<file path="config.mk">
export PLATFORM = asap7
export DESIGN_NAME = alu
export DESIGN_NICKNAME = d
export VERILOG_FILES = /design/src/rtl/alu.sv
export SDC_FILE = /design/constraint.sdc
export NUM_CORES = 1
export LEC_CHECK = 0
export BUFFER_PORTS_ARGS = -buffer_cell BUFx2_ASAP7_75t_R
export CORE_ASPECT_RATIO = 2
export CORE_MARGIN = 1
export CORE_UTILIZATION = 35
export CORNER = TC
export DETAILED_ROUTE_END_ITERATION = 12
export HOLD_SLACK_MARGIN = 8.0
export SYNTH_ARGS = -nofsm -noshare
export SYNTH_HDL_FRONTEND = slang
export SYNTH_SLANG_ARGS = --single-unit
</file>
<file path="constraint.sdc">
# times in ps, capacitances in fF
create_clock -name clk -period 410 [get_ports clk]
set_input_delay 20.5 -clock clk [delete_from_list [all_inputs] [get_ports clk]]
set_output_delay 20.5 -clock clk [all_outputs]
set_load 1 [all_outputs]
</file>
<file path="src/rtl/alu.sv">
// 16-bit SimpleRISC ALU: combinational add/sub/and/not with a
// zero/negative/overflow condition vector and a registered status copy.
module alu (
   input  logic [15:0] Ain,
   input  logic [15:0] Bin,
   input  logic [1:0]  ALUop,
   output logic [15:0] out,
   output logic [2:0]  Z,
   input  logic        clk,
   input  logic        reset,
   input  logic        loads,
   output logic [2:0]  status
);

   logic [15:0] w_sum;
   logic [15:0] w_diff;
   logic        w_ovf;
   logic        zZTemp;
   logic [2:0]  r_status;

   assign w_sum  = Ain + Bin;
   assign w_diff = Ain + ~Bin + 16'd1;

   // Result select; an unknown opcode propagates X to the result.
   always_comb begin
      out   = '0;
      w_ovf = 1'b0;
      case (ALUop)
         2'b00: begin
            out   = w_sum;
            w_ovf = (Ain[15] == Bin[15]) && (w_sum[15] != Ain[15]);
         end
         2'b01: begin
            out   = w_diff;
            w_ovf = (Ain[15] != Bin[15]) && (w_diff[15] != Ain[15]);
         end
         2'b10:   out = Ain & Bin;
         2'b11:   out = ~Bin;
         default: out = 'x;
      endcase
   end

   assign zZTemp = (out == 16'h0000);
   assign Z      = {w_ovf, out[15], zZTemp};

   // Status register: reset dominates load, otherwise hold.
   always_ff @(posedge clk) begin
      if (reset)
         r_status <= '0;
      else if (loads)
         r_status <= Z;
   end

   assign status = r_status;

endmodule

</file>
==> results of run 1 <==
## routing by layer
metal,global-route usage [%],up-vias,routed length (um)
M7,0,-,0
M6,0,0,0
M5,4.00,0,104
M4,1.09,74,79
M3,24.7,272,923
M2,12.5,2522,377
M1,-,1827,-
## final timing paths
check	endpoint	slack, ps	start
hold reg to reg	status[1]	76	status[1]
hold / removal	status[1]	17	loads
setup reg to reg	status[0]	292	status[0]
setup / recovery	Z[0]	8	ALUop[1]
## critical path, cell delays in order
cell	delay (ps)
BUFx2	43
INVx1	52
NAND2x1	61
AOI221x1	26
AO21x1	26
OA33x2	43
INVx1	12
AND5x1	41
AND4x2	33
BUFx3	18
## cells in the mapped netlist (all sizes together) (2+ instances only)
library cell  instances  area share [%]
INV                  47             4.2
AND2                 46             8.3
AO21                 42             7.6
BUF                  33             5.7
NAND2                33             5.9
AND3                 30             5.3
NOR2                 19             3.4
AND4                 18             3.8
XNOR2                17             5.6
OA211                14             3.3
OA21                 14             2.9
OR3                  14             2.5
AOI21                12             2.8
OR2                  12             2.1
AO22                 11             2.9
AO221                10             3.0
OAI21                10             2.4
XOR2                 10             3.3
AOI211                9             3.2
MAJ                   9             2.4
OR4                   9             1.9
OR5                   7             1.7
AO31                  6             2.8
AO211                 4             1.9
AOI221                4             1.7
NAND3                 4             1.3
AND5                  3            0.71
AO32                  3            0.71
AOI22                 3            0.89
DFFHQN                3             1.8
FA                    2            0.83
NOR3                  2            0.65
OA31                  2            0.89
## what timing repair did
action                                  CTS  global route
pin swaps                                 3            10
setup buffers                             1             4
resized for setup                         1             5
endpoints found under the setup margin    1             1
## metrics by stage
step	instance area [um2]	utilization (%)
floorplan	49.2	-
global placement	56.9	41.5
detailed placement	56.9	41.5
CTS	57.4	41.9
global route	57.9	42.3
finish	57.9	42.3
## cells by family (layout without fill, tap and decap cells)
family	Yosys count	count (layout)	share of synthesized area [%]
and+or+nand+nor	197	197	37.5
xor gates and xnor gates	27	27	8.83
adders and majority gates	11	11	3.23
AOI/OAI and AO/OA	149	149	38.8
DFF	3	3	1.78
buffers and inverters	80	144	9.96
## power by group through the flow
stage,Combinational [mW],Clock [mW],Sequential (mW)
final,0.180,0.0198,0.00951
after global routing,0.187,0.0204,0.00954
after detailed placement,0.176,0,0.00971
after CTS,0.177,0.0199,0.00952
after floorplan,0.136,0,0.00968
after global placement,0.175,0,0.00970
## cells in the final DEF, fill, tap and decap left out, types with 3 or more instances in the layout
cell / synthesis / layout
AND2x2: 45 / 43
AND2x4: 1 / 3
AND3x1: 30 / 30
AND4x1: 17 / 17
AND5x1: 3 / 3
AO211x2: 4 / 4
AO21x1: 38 / 38
AO21x2: 4 / 4
AO221x1: 9 / 9
AO22x1: 11 / 10
AO31x2: 6 / 6
AO32x1: 3 / 3
AOI211x1: 9 / 9
AOI21x1: 12 / 12
AOI221x1: 4 / 4
AOI22x1: 3 / 3
BUFx2: 18 / 57
BUFx3: 10 / 35
BUFx4: 0 / 3
DFFHQNx1: 3 / 3
INVx1: 46 / 45
MAJx2: 9 / 9
NAND2x1: 33 / 33
NAND3x1: 4 / 4
NOR2x1: 19 / 19
OA211x2: 14 / 14
OA21x2: 14 / 14
OAI21x1: 10 / 10
OR2x2: 12 / 12
OR3x1: 14 / 14
OR4x1: 9 / 9
OR5x1: 7 / 7
XNOR2x2: 16 / 16
XOR2x2: 10 / 10
## final cells by class
cell class	count	area share (%)
multi-input cells	384	75.2
repair buffers	93	12.8
well taps	122	6.14
inverters	47	3.60
flip-flops and latches	3	1.51
clock buffers	4	0.655
==> impl_metrics.yaml, run 1 <==
cts:
  path_clk_slew_ps: 10
  cts_tree: "built"
  cts_htree_levels: 1
  cts.sinks: 3
  cts_buffers: 3
  cts.hold.buffers_added: 0
  cts_max_path_buffers: 2
  clk_latency_ps: 44
  clock-root-buffer: "BUFx4"
grt:
  track_usage_pct: 8.95
  grt_pass1_vias: 4529
  grt_pass1_wl_um: 2210
  overflow: 0
  grt_max_degree: 20
synth:
  synthCells: 467
  ys_seq_area_share_pct: 1.78
  yosysWarnings: 1
  ys_seq_elements: 3
  async_reset_ff_share_pct: 0
  postSynthAreaPerCell_um2: 0.105
  synth_nets: 506
  syn_area_um2: 49.2
  synthFlopType: "DFFHQNx1"
  synth.distinct_cells: 47
timing:
  worst_slew_pin_slew_ps: 88.2
  timing.final.ws_setup_ps: 7.93
  finalCriticalPeriod_ps: 402
  setup-tns-final_ps: 0
  hold-worst-slack_ps: 16.6
  clock.fmax_mhz: 2490
  relSlewSlack_pct: 72.4
  finalMaxSlewViolations: 0
  setup_viol: 0
  period_share_pct: 98.1
  finalHoldViolCount: 0
  clock_skew_ps: 0
die:
  core.rowCount: 61
  start_util_pct: 35.9
  die_h_um: 18.8
  pin_count: 59
  coreArea_um2: 137
  dieArea_um2: 195
  die_width_um: 10.4
layout:
  regArea_um2: 0.875
  area_growth_pct: 17.7
  multi_input_area_um2: 43.6
  final_nets: 571
  largest_reg_flops: 3
  nFillCells: 771
  layout.cells.non_filler: 653
  n_antenna_cell: 0
  drive_above_1_share_pct: 45.8
placed_design:
  dp.cells: 644
  preCtsSetupSlack_ps: -5.16
  hpwl_um: 1290
  port_buffers: 58
  gp_congestion: 0.613
drt:
  drt-vias-per-instance: 7.19
  drt_wl_total_um: 1480
  drt_iter0_drc: 105
  dr.pass1.iters: 4
  ant_nets: 0
  wl_per_cell_um: 2.27
  vias: 4695
  drc: 0
worst_setup_path:
  crit_type: "in2out"
  cp-end-kind: "output port"
  ff2ff_path_depth: 3
  timing.critical_path.from_type: "input port"
  arrival_ps: 382
  crit_path_max_fanout: 19
  cp.required_ps: 390
power:
  irDropWorstVdd_uv: 883
  switchingPower_mw: 0.0996
  finalPower_mw: 0.209
  p_int_mw: 0.109
  powerDensity_nw_per_um2: 3610
  seqPwrFrac_pct: 4.5
  switching_share_pct: 47.7
  combPwrFrac_pct: 86.0
  pwr-share-clk_pct: 9.5
  power.leakage_nw: 43.3
outcome:
  run_status: "complete, no violations"
hold_path:
  holdCritPathClass: "in2reg"
  whs_path_depth: 2
flow_run:
  cap_violations: 0
Note: power is estimated with default switching activity, not from simulation.
==> inputs of run 2 (changes only) <==
Settings changed: RECOVER_POWER from default to 50.
==> impl_metrics.yaml, run 2 (synthesis gave the netlist of run 1 again) <==
cts:
  path_clk_slew_ps: 10
  cts_max_path_buffers: 2
  clk_latency_ps: 44
  clock-root-buffer: "BUFx4"
  cts_tree: "built"
  cts_buffers: 3
  cts.sinks: 3
  cts_htree_levels: 1
  cts.hold.buffers_added: 0
drt:
  vias: 4693
  drt_wl_total_um: 1490
  wl_per_cell_um: 2.27
  drt-vias-per-instance: 7.19
  drc: 0
  drt_iter0_drc: 105
  dr.pass1.iters: 4
  ant_nets: 0
power:
  irDropWorstVdd_uv: 864
  powerDensity_nw_per_um2: 3610
  power.leakage_nw: 43.2
die:
  core.rowCount: 61
  dieArea_um2: 195
  start_util_pct: 35.9
  coreArea_um2: 137
  pin_count: 59
  die_h_um: 18.8
  die_width_um: 10.4
worst_setup_path:
  cp.required_ps: 390
  critical_path.slowest_cell: "AND5x1"
  cp-end-kind: "output port"
  ff2ff_path_depth: 3
  crit_path_max_fanout: 7
  max_stage_delay_ps: 39
  worstReg2RegStart: "status[0]"
  crit_end: "Z[0]"
  timing.critical_path.from_type: "input port"
  arrival_ps: 381
  r2r_end: "status[0]"
  crit_path_cell_trace: "BUFx2 -> AND2x4 -> FAx1 -> BUFx3 -> XOR2x2 -> AND2x2 -> XNOR2x2 -> AO22x2 -> AND4x1 -> AND4x1 -> AND5x1 -> AND4x2 -> BUFx3"
  crit_type: "in2out"
  critPathLaunch: "Bin[0]"
  reg2reg_slack_ps: 292
layout:
  layout.cells.non_filler: 653
  area_growth_pct: 17.6
  drive_above_1_share_pct: 45.6
  n_antenna_cell: 0
  final_common_cell: "BUFx2"
  largest_reg_flops: 3
  final_nets: 571
  final_cell_mix: "BUFx2 (59), INVx1 (45), AND2x2 (43)"
timing:
  finalHoldViolCount: 0
  setup_viol: 0
  timing.final.ws_setup_ps: 8.09
  clock_skew_ps: 0
  finalMaxSlewViolations: 0
  period_share_pct: 98.0
  clock.fmax_mhz: 2490
  grt_setup_unrepaired: "false"
  relSlewSlack_pct: 72.4
  worst_slew_pin_slew_ps: 88.4
  finalCriticalPeriod_ps: 402
flow_run:
  cap_violations: 0
placed_design:
  preCtsSetupSlack_ps: -5.16
  hpwl_um: 1290
  dp.cells: 644
  port_buffers: 58
  gp_congestion: 0.613
hold_path:
  holdCritPathClass: "in2reg"
grt:
  track_usage_pct: 8.95
  grt_max_degree: 20
  grt_pass1_wl_um: 2210
  grt_pass1_vias: 4529
  overflow: 0
outcome:
  run_status: "complete, no violations"
[run 2: layout make-up]
| type | count | area (um2) |
|---|---|---|
| Sequential cell | 3 | 0.875 |
| Fill cell | 770 | 79.1 |
| Clock buffer | 4 | 0.379 |
| Tap cell | 122 | 3.56 |
| Multi-Input combinational cell | 384 | 43.6 |
| Timing Repair Buffer | 93 | 7.41 |
| Inverter | 47 | 2.08 |
[run 2: where the power goes]
part / internal, mW / switching [mW]
registers: 0.00930 / 0.000204
clock network: 0.0153 / 0.00445
logic: 0.0843 / 0.0950
total: 0.109 / 0.0997
[run 2: how the worst min path moves through the flow]
stage,endpoint,cells after the start,start,slack [ps]
after global routing,status[1],2,loads,17
final,status[1],2,loads,17
after detailed placement,status[1],2,loads,63
after floorplan,status[1],1,loads,40
after CTS,status[1],2,loads,17
after global placement,status[1],2,loads,63
[run 2: worst max-delay path: cells and delay by family]
| kind | cells | cell delay, ps |
|---|---|---|
| AND/OR/NAND/NOR | 6 | 181 |
| adder cells (fa/ha/maj) | 1 | 30 |
| XOR/XNOR | 2 | 54 |
| buffers and inverters | 3 | 70 |
| AO/OA/AOI/OAI | 1 | 23 |
[run 2: layer usage]
metal	global-route usage (%)	vias to the layer above	wire, um
M1	-	1827	-
M2	12.5	2521	379
M3	24.7	271	924
M4	1.09	74	77
M5	4.00	0	104
M6	0	0	0
M7	0	-	0
[run 2: what timing repair did]
item / 4_1_cts / 5_1_grt
setup buffers: 1 / 4
gates resized for setup: 1 / 5
pin swaps: 3 / 10
setup endpoints to repair: 1 / 1
hold endpoints to repair: 0 / 0
[run 2: metrics by stage]
step	cell area [um2]	utilization, %	hold slack [ps]	TNS, ps	power, mW
6_report	57.9	42.2	16.6	0	0.209
5_1_grt	57.9	42.2	17.5	0	0.216
4_1_cts	57.4	41.9	16.7	0	0.206
3_5_place_dp	56.9	41.5	63.3	-6.50	0.186
3_3_place_gp	56.9	41.5	63.2	-4.00	0.184
2_1_floorplan	49.2	-	39.9	0	0.145
==> inputs of run 3 (changes only) <==
Settings changed: CORE_UTILIZATION 35 to 47, PLACE_DENSITY from default to 0.69.
==> impl_metrics.yaml, run 3 (synthesis gave the netlist of run 1 again) <==
outcome:
  run_status: "complete, no violations"
worst_setup_path:
  crit_path_cell_trace: "BUFx4f -> INVx2 -> AND2x2 -> FAx1 -> INVx1 -> MAJx2 -> AOI211x1 -> BUFx3 -> NOR2x1 -> OA211x2 -> AND4x1 -> AND5x1 -> AND4x2 -> BUFx3"
  max_stage_delay_ps: 40
  crit_buf_inv: 5
  crit_path_max_fanout: 6
  r2r_end: "status[0]"
  crit_path_frequent_cell: "BUFx3"
  crit_cells: 14
  reg2reg_slack_ps: 292
  cp-end-kind: "output port"
  crit_type: "in2out"
  arrival_ps: 380
  cp.required_ps: 390
  worstReg2RegStart: "status[0]"
  ff2ff_path_depth: 3
  critical_path.slowest_cell: "AOI211x1"
  timing.critical_path.from_type: "input port"
  critPathTopFamily: "simple AND/OR/NAND/NOR gates"
  crit_end: "Z[0]"
  critPathLaunch: "Ain[0]"
timing:
  relSlewSlack_pct: 73.4
  grt_setup_unrepaired: "false"
  period_share_pct: 97.7
  timing.final.ws_setup_ps: 9.27
  setup_viol: 0
  hold-worst-slack_ps: 16.5
  finalHoldViolCount: 0
  setup-tns-final_ps: 0
  clock_skew_ps: 0
  clock.fmax_mhz: 2500
  finalMaxSlewViolations: 0
  finalCriticalPeriod_ps: 401
  worst_slew_pin_slew_ps: 85.1
die:
  pin_count: 59
  core.rowCount: 53
  die_h_um: 16.5
  dieArea_um2: 152
  start_util_pct: 47.9
  die_width_um: 9.24
  coreArea_um2: 103
layout:
  final_nets: 566
  layout.cells.non_filler: 632
  utilization_pct: 55.3
  drive_above_1_share_pct: 45.1
  final_cell_mix: "BUFx2 (60), INVx1 (45), AND2x2 (45)"
  stdcell_area_um2: 56.8
  area_growth_pct: 15.5
  largest_reg_flops: 3
  n_antenna_cell: 0
  final_common_cell: "BUFx2"
placed_design:
  dp.cells: 628
  hpwl_um: 1180
  placed_cell_area_um2: 56.5
  port_buffers: 58
  preCtsSetupSlack_ps: -4.89
  gp_congestion: 0.587
cts:
  path_clk_slew_ps: 11
  clock-root-buffer: "BUFx4"
  cts.sinks: 3
  cts_max_path_buffers: 2
  cts.hold.buffers_added: 0
  cts_buffers: 3
  cts_tree: "built"
  clk_latency_ps: 45
  cts_htree_levels: 1
drt:
  vias: 4727
  dr.pass1.iters: 4
  drc: 0
  drt-vias-per-instance: 7.48
  drt_iter0_drc: 84
  wl_per_cell_um: 2.19
  drt_wl_total_um: 1380
  ant_nets: 0
grt:
  track_usage_pct: 10.8
  grt_max_degree: 29
  overflow: 0
  grt_pass1_vias: 4444
  grt_pass1_wl_um: 2080
power:
  power.leakage_nw: 42.4
  irDropWorstVdd_uv: 731
  powerDensity_nw_per_um2: 3620
  finalPower_mw: 0.206
flow_run:
  cap_violations: 0
hold_path:
  holdCritPathClass: "in2reg"
[run 3: cell types whose count changed in the layout (fill, tap and decap cells not counted)]
cell | previous run | this run
BUFx6f | 2 | 0
BUFx4f | 0 | 1
BUFx3 | 33 | 27
BUFx2 | 59 | 60
BUFx10 | 0 | 1
AND2x4 | 3 | 1
AND2x2 | 43 | 45
[run 3: area by class of cell]
cell class / count / area [um2]
tap: 106 / 3.09
clock buffer: 4 / 0.379
fill: 626 / 45.9
timing repair buffer: 88 / 6.98
multi-input combinational: 384 / 43.4
inverter: 47 / 2.08
sequential: 3 / 0.875
[run 3: how the worst min path moves through the flow]
stage	endpoint	cells after the start	from	slack, ps
floorplan	status[1]	1	loads	40
global placement	status[1]	2	loads	63
detailed placement	status[1]	2	loads	64
CTS	status[1]	2	loads	16
global route	status[1]	2	loads	17
finish	status[1]	2	loads	16
[run 3: repair_timing]
item,CTS,global route
setup buffers,0,1
hold endpoints to repair,0,0
resized for setup,1,5
pin swaps,2,11
setup endpoints to repair,1,1
[run 3: metal layers]
metal  part of all wire (%)  GRT usage (%)  wire length (um)
M7                        0              0                 0
M6                        0              0                 0
M5                      6.1           4.52                84
M4                      5.9           1.38                81
M3                       61           29.2               850
M2                       27           15.6               368
[run 3: power by group]
group | switching, mW | leakage [nW] | internal [mW]
Combinational | 0.0933 | 41.3 | 0.0824
Clock | 0.00504 | 0.426 | 0.0153
Sequential | 0.000218 | 0.671 | 0.00929
Total | 0.0985 | 42.4 | 0.107
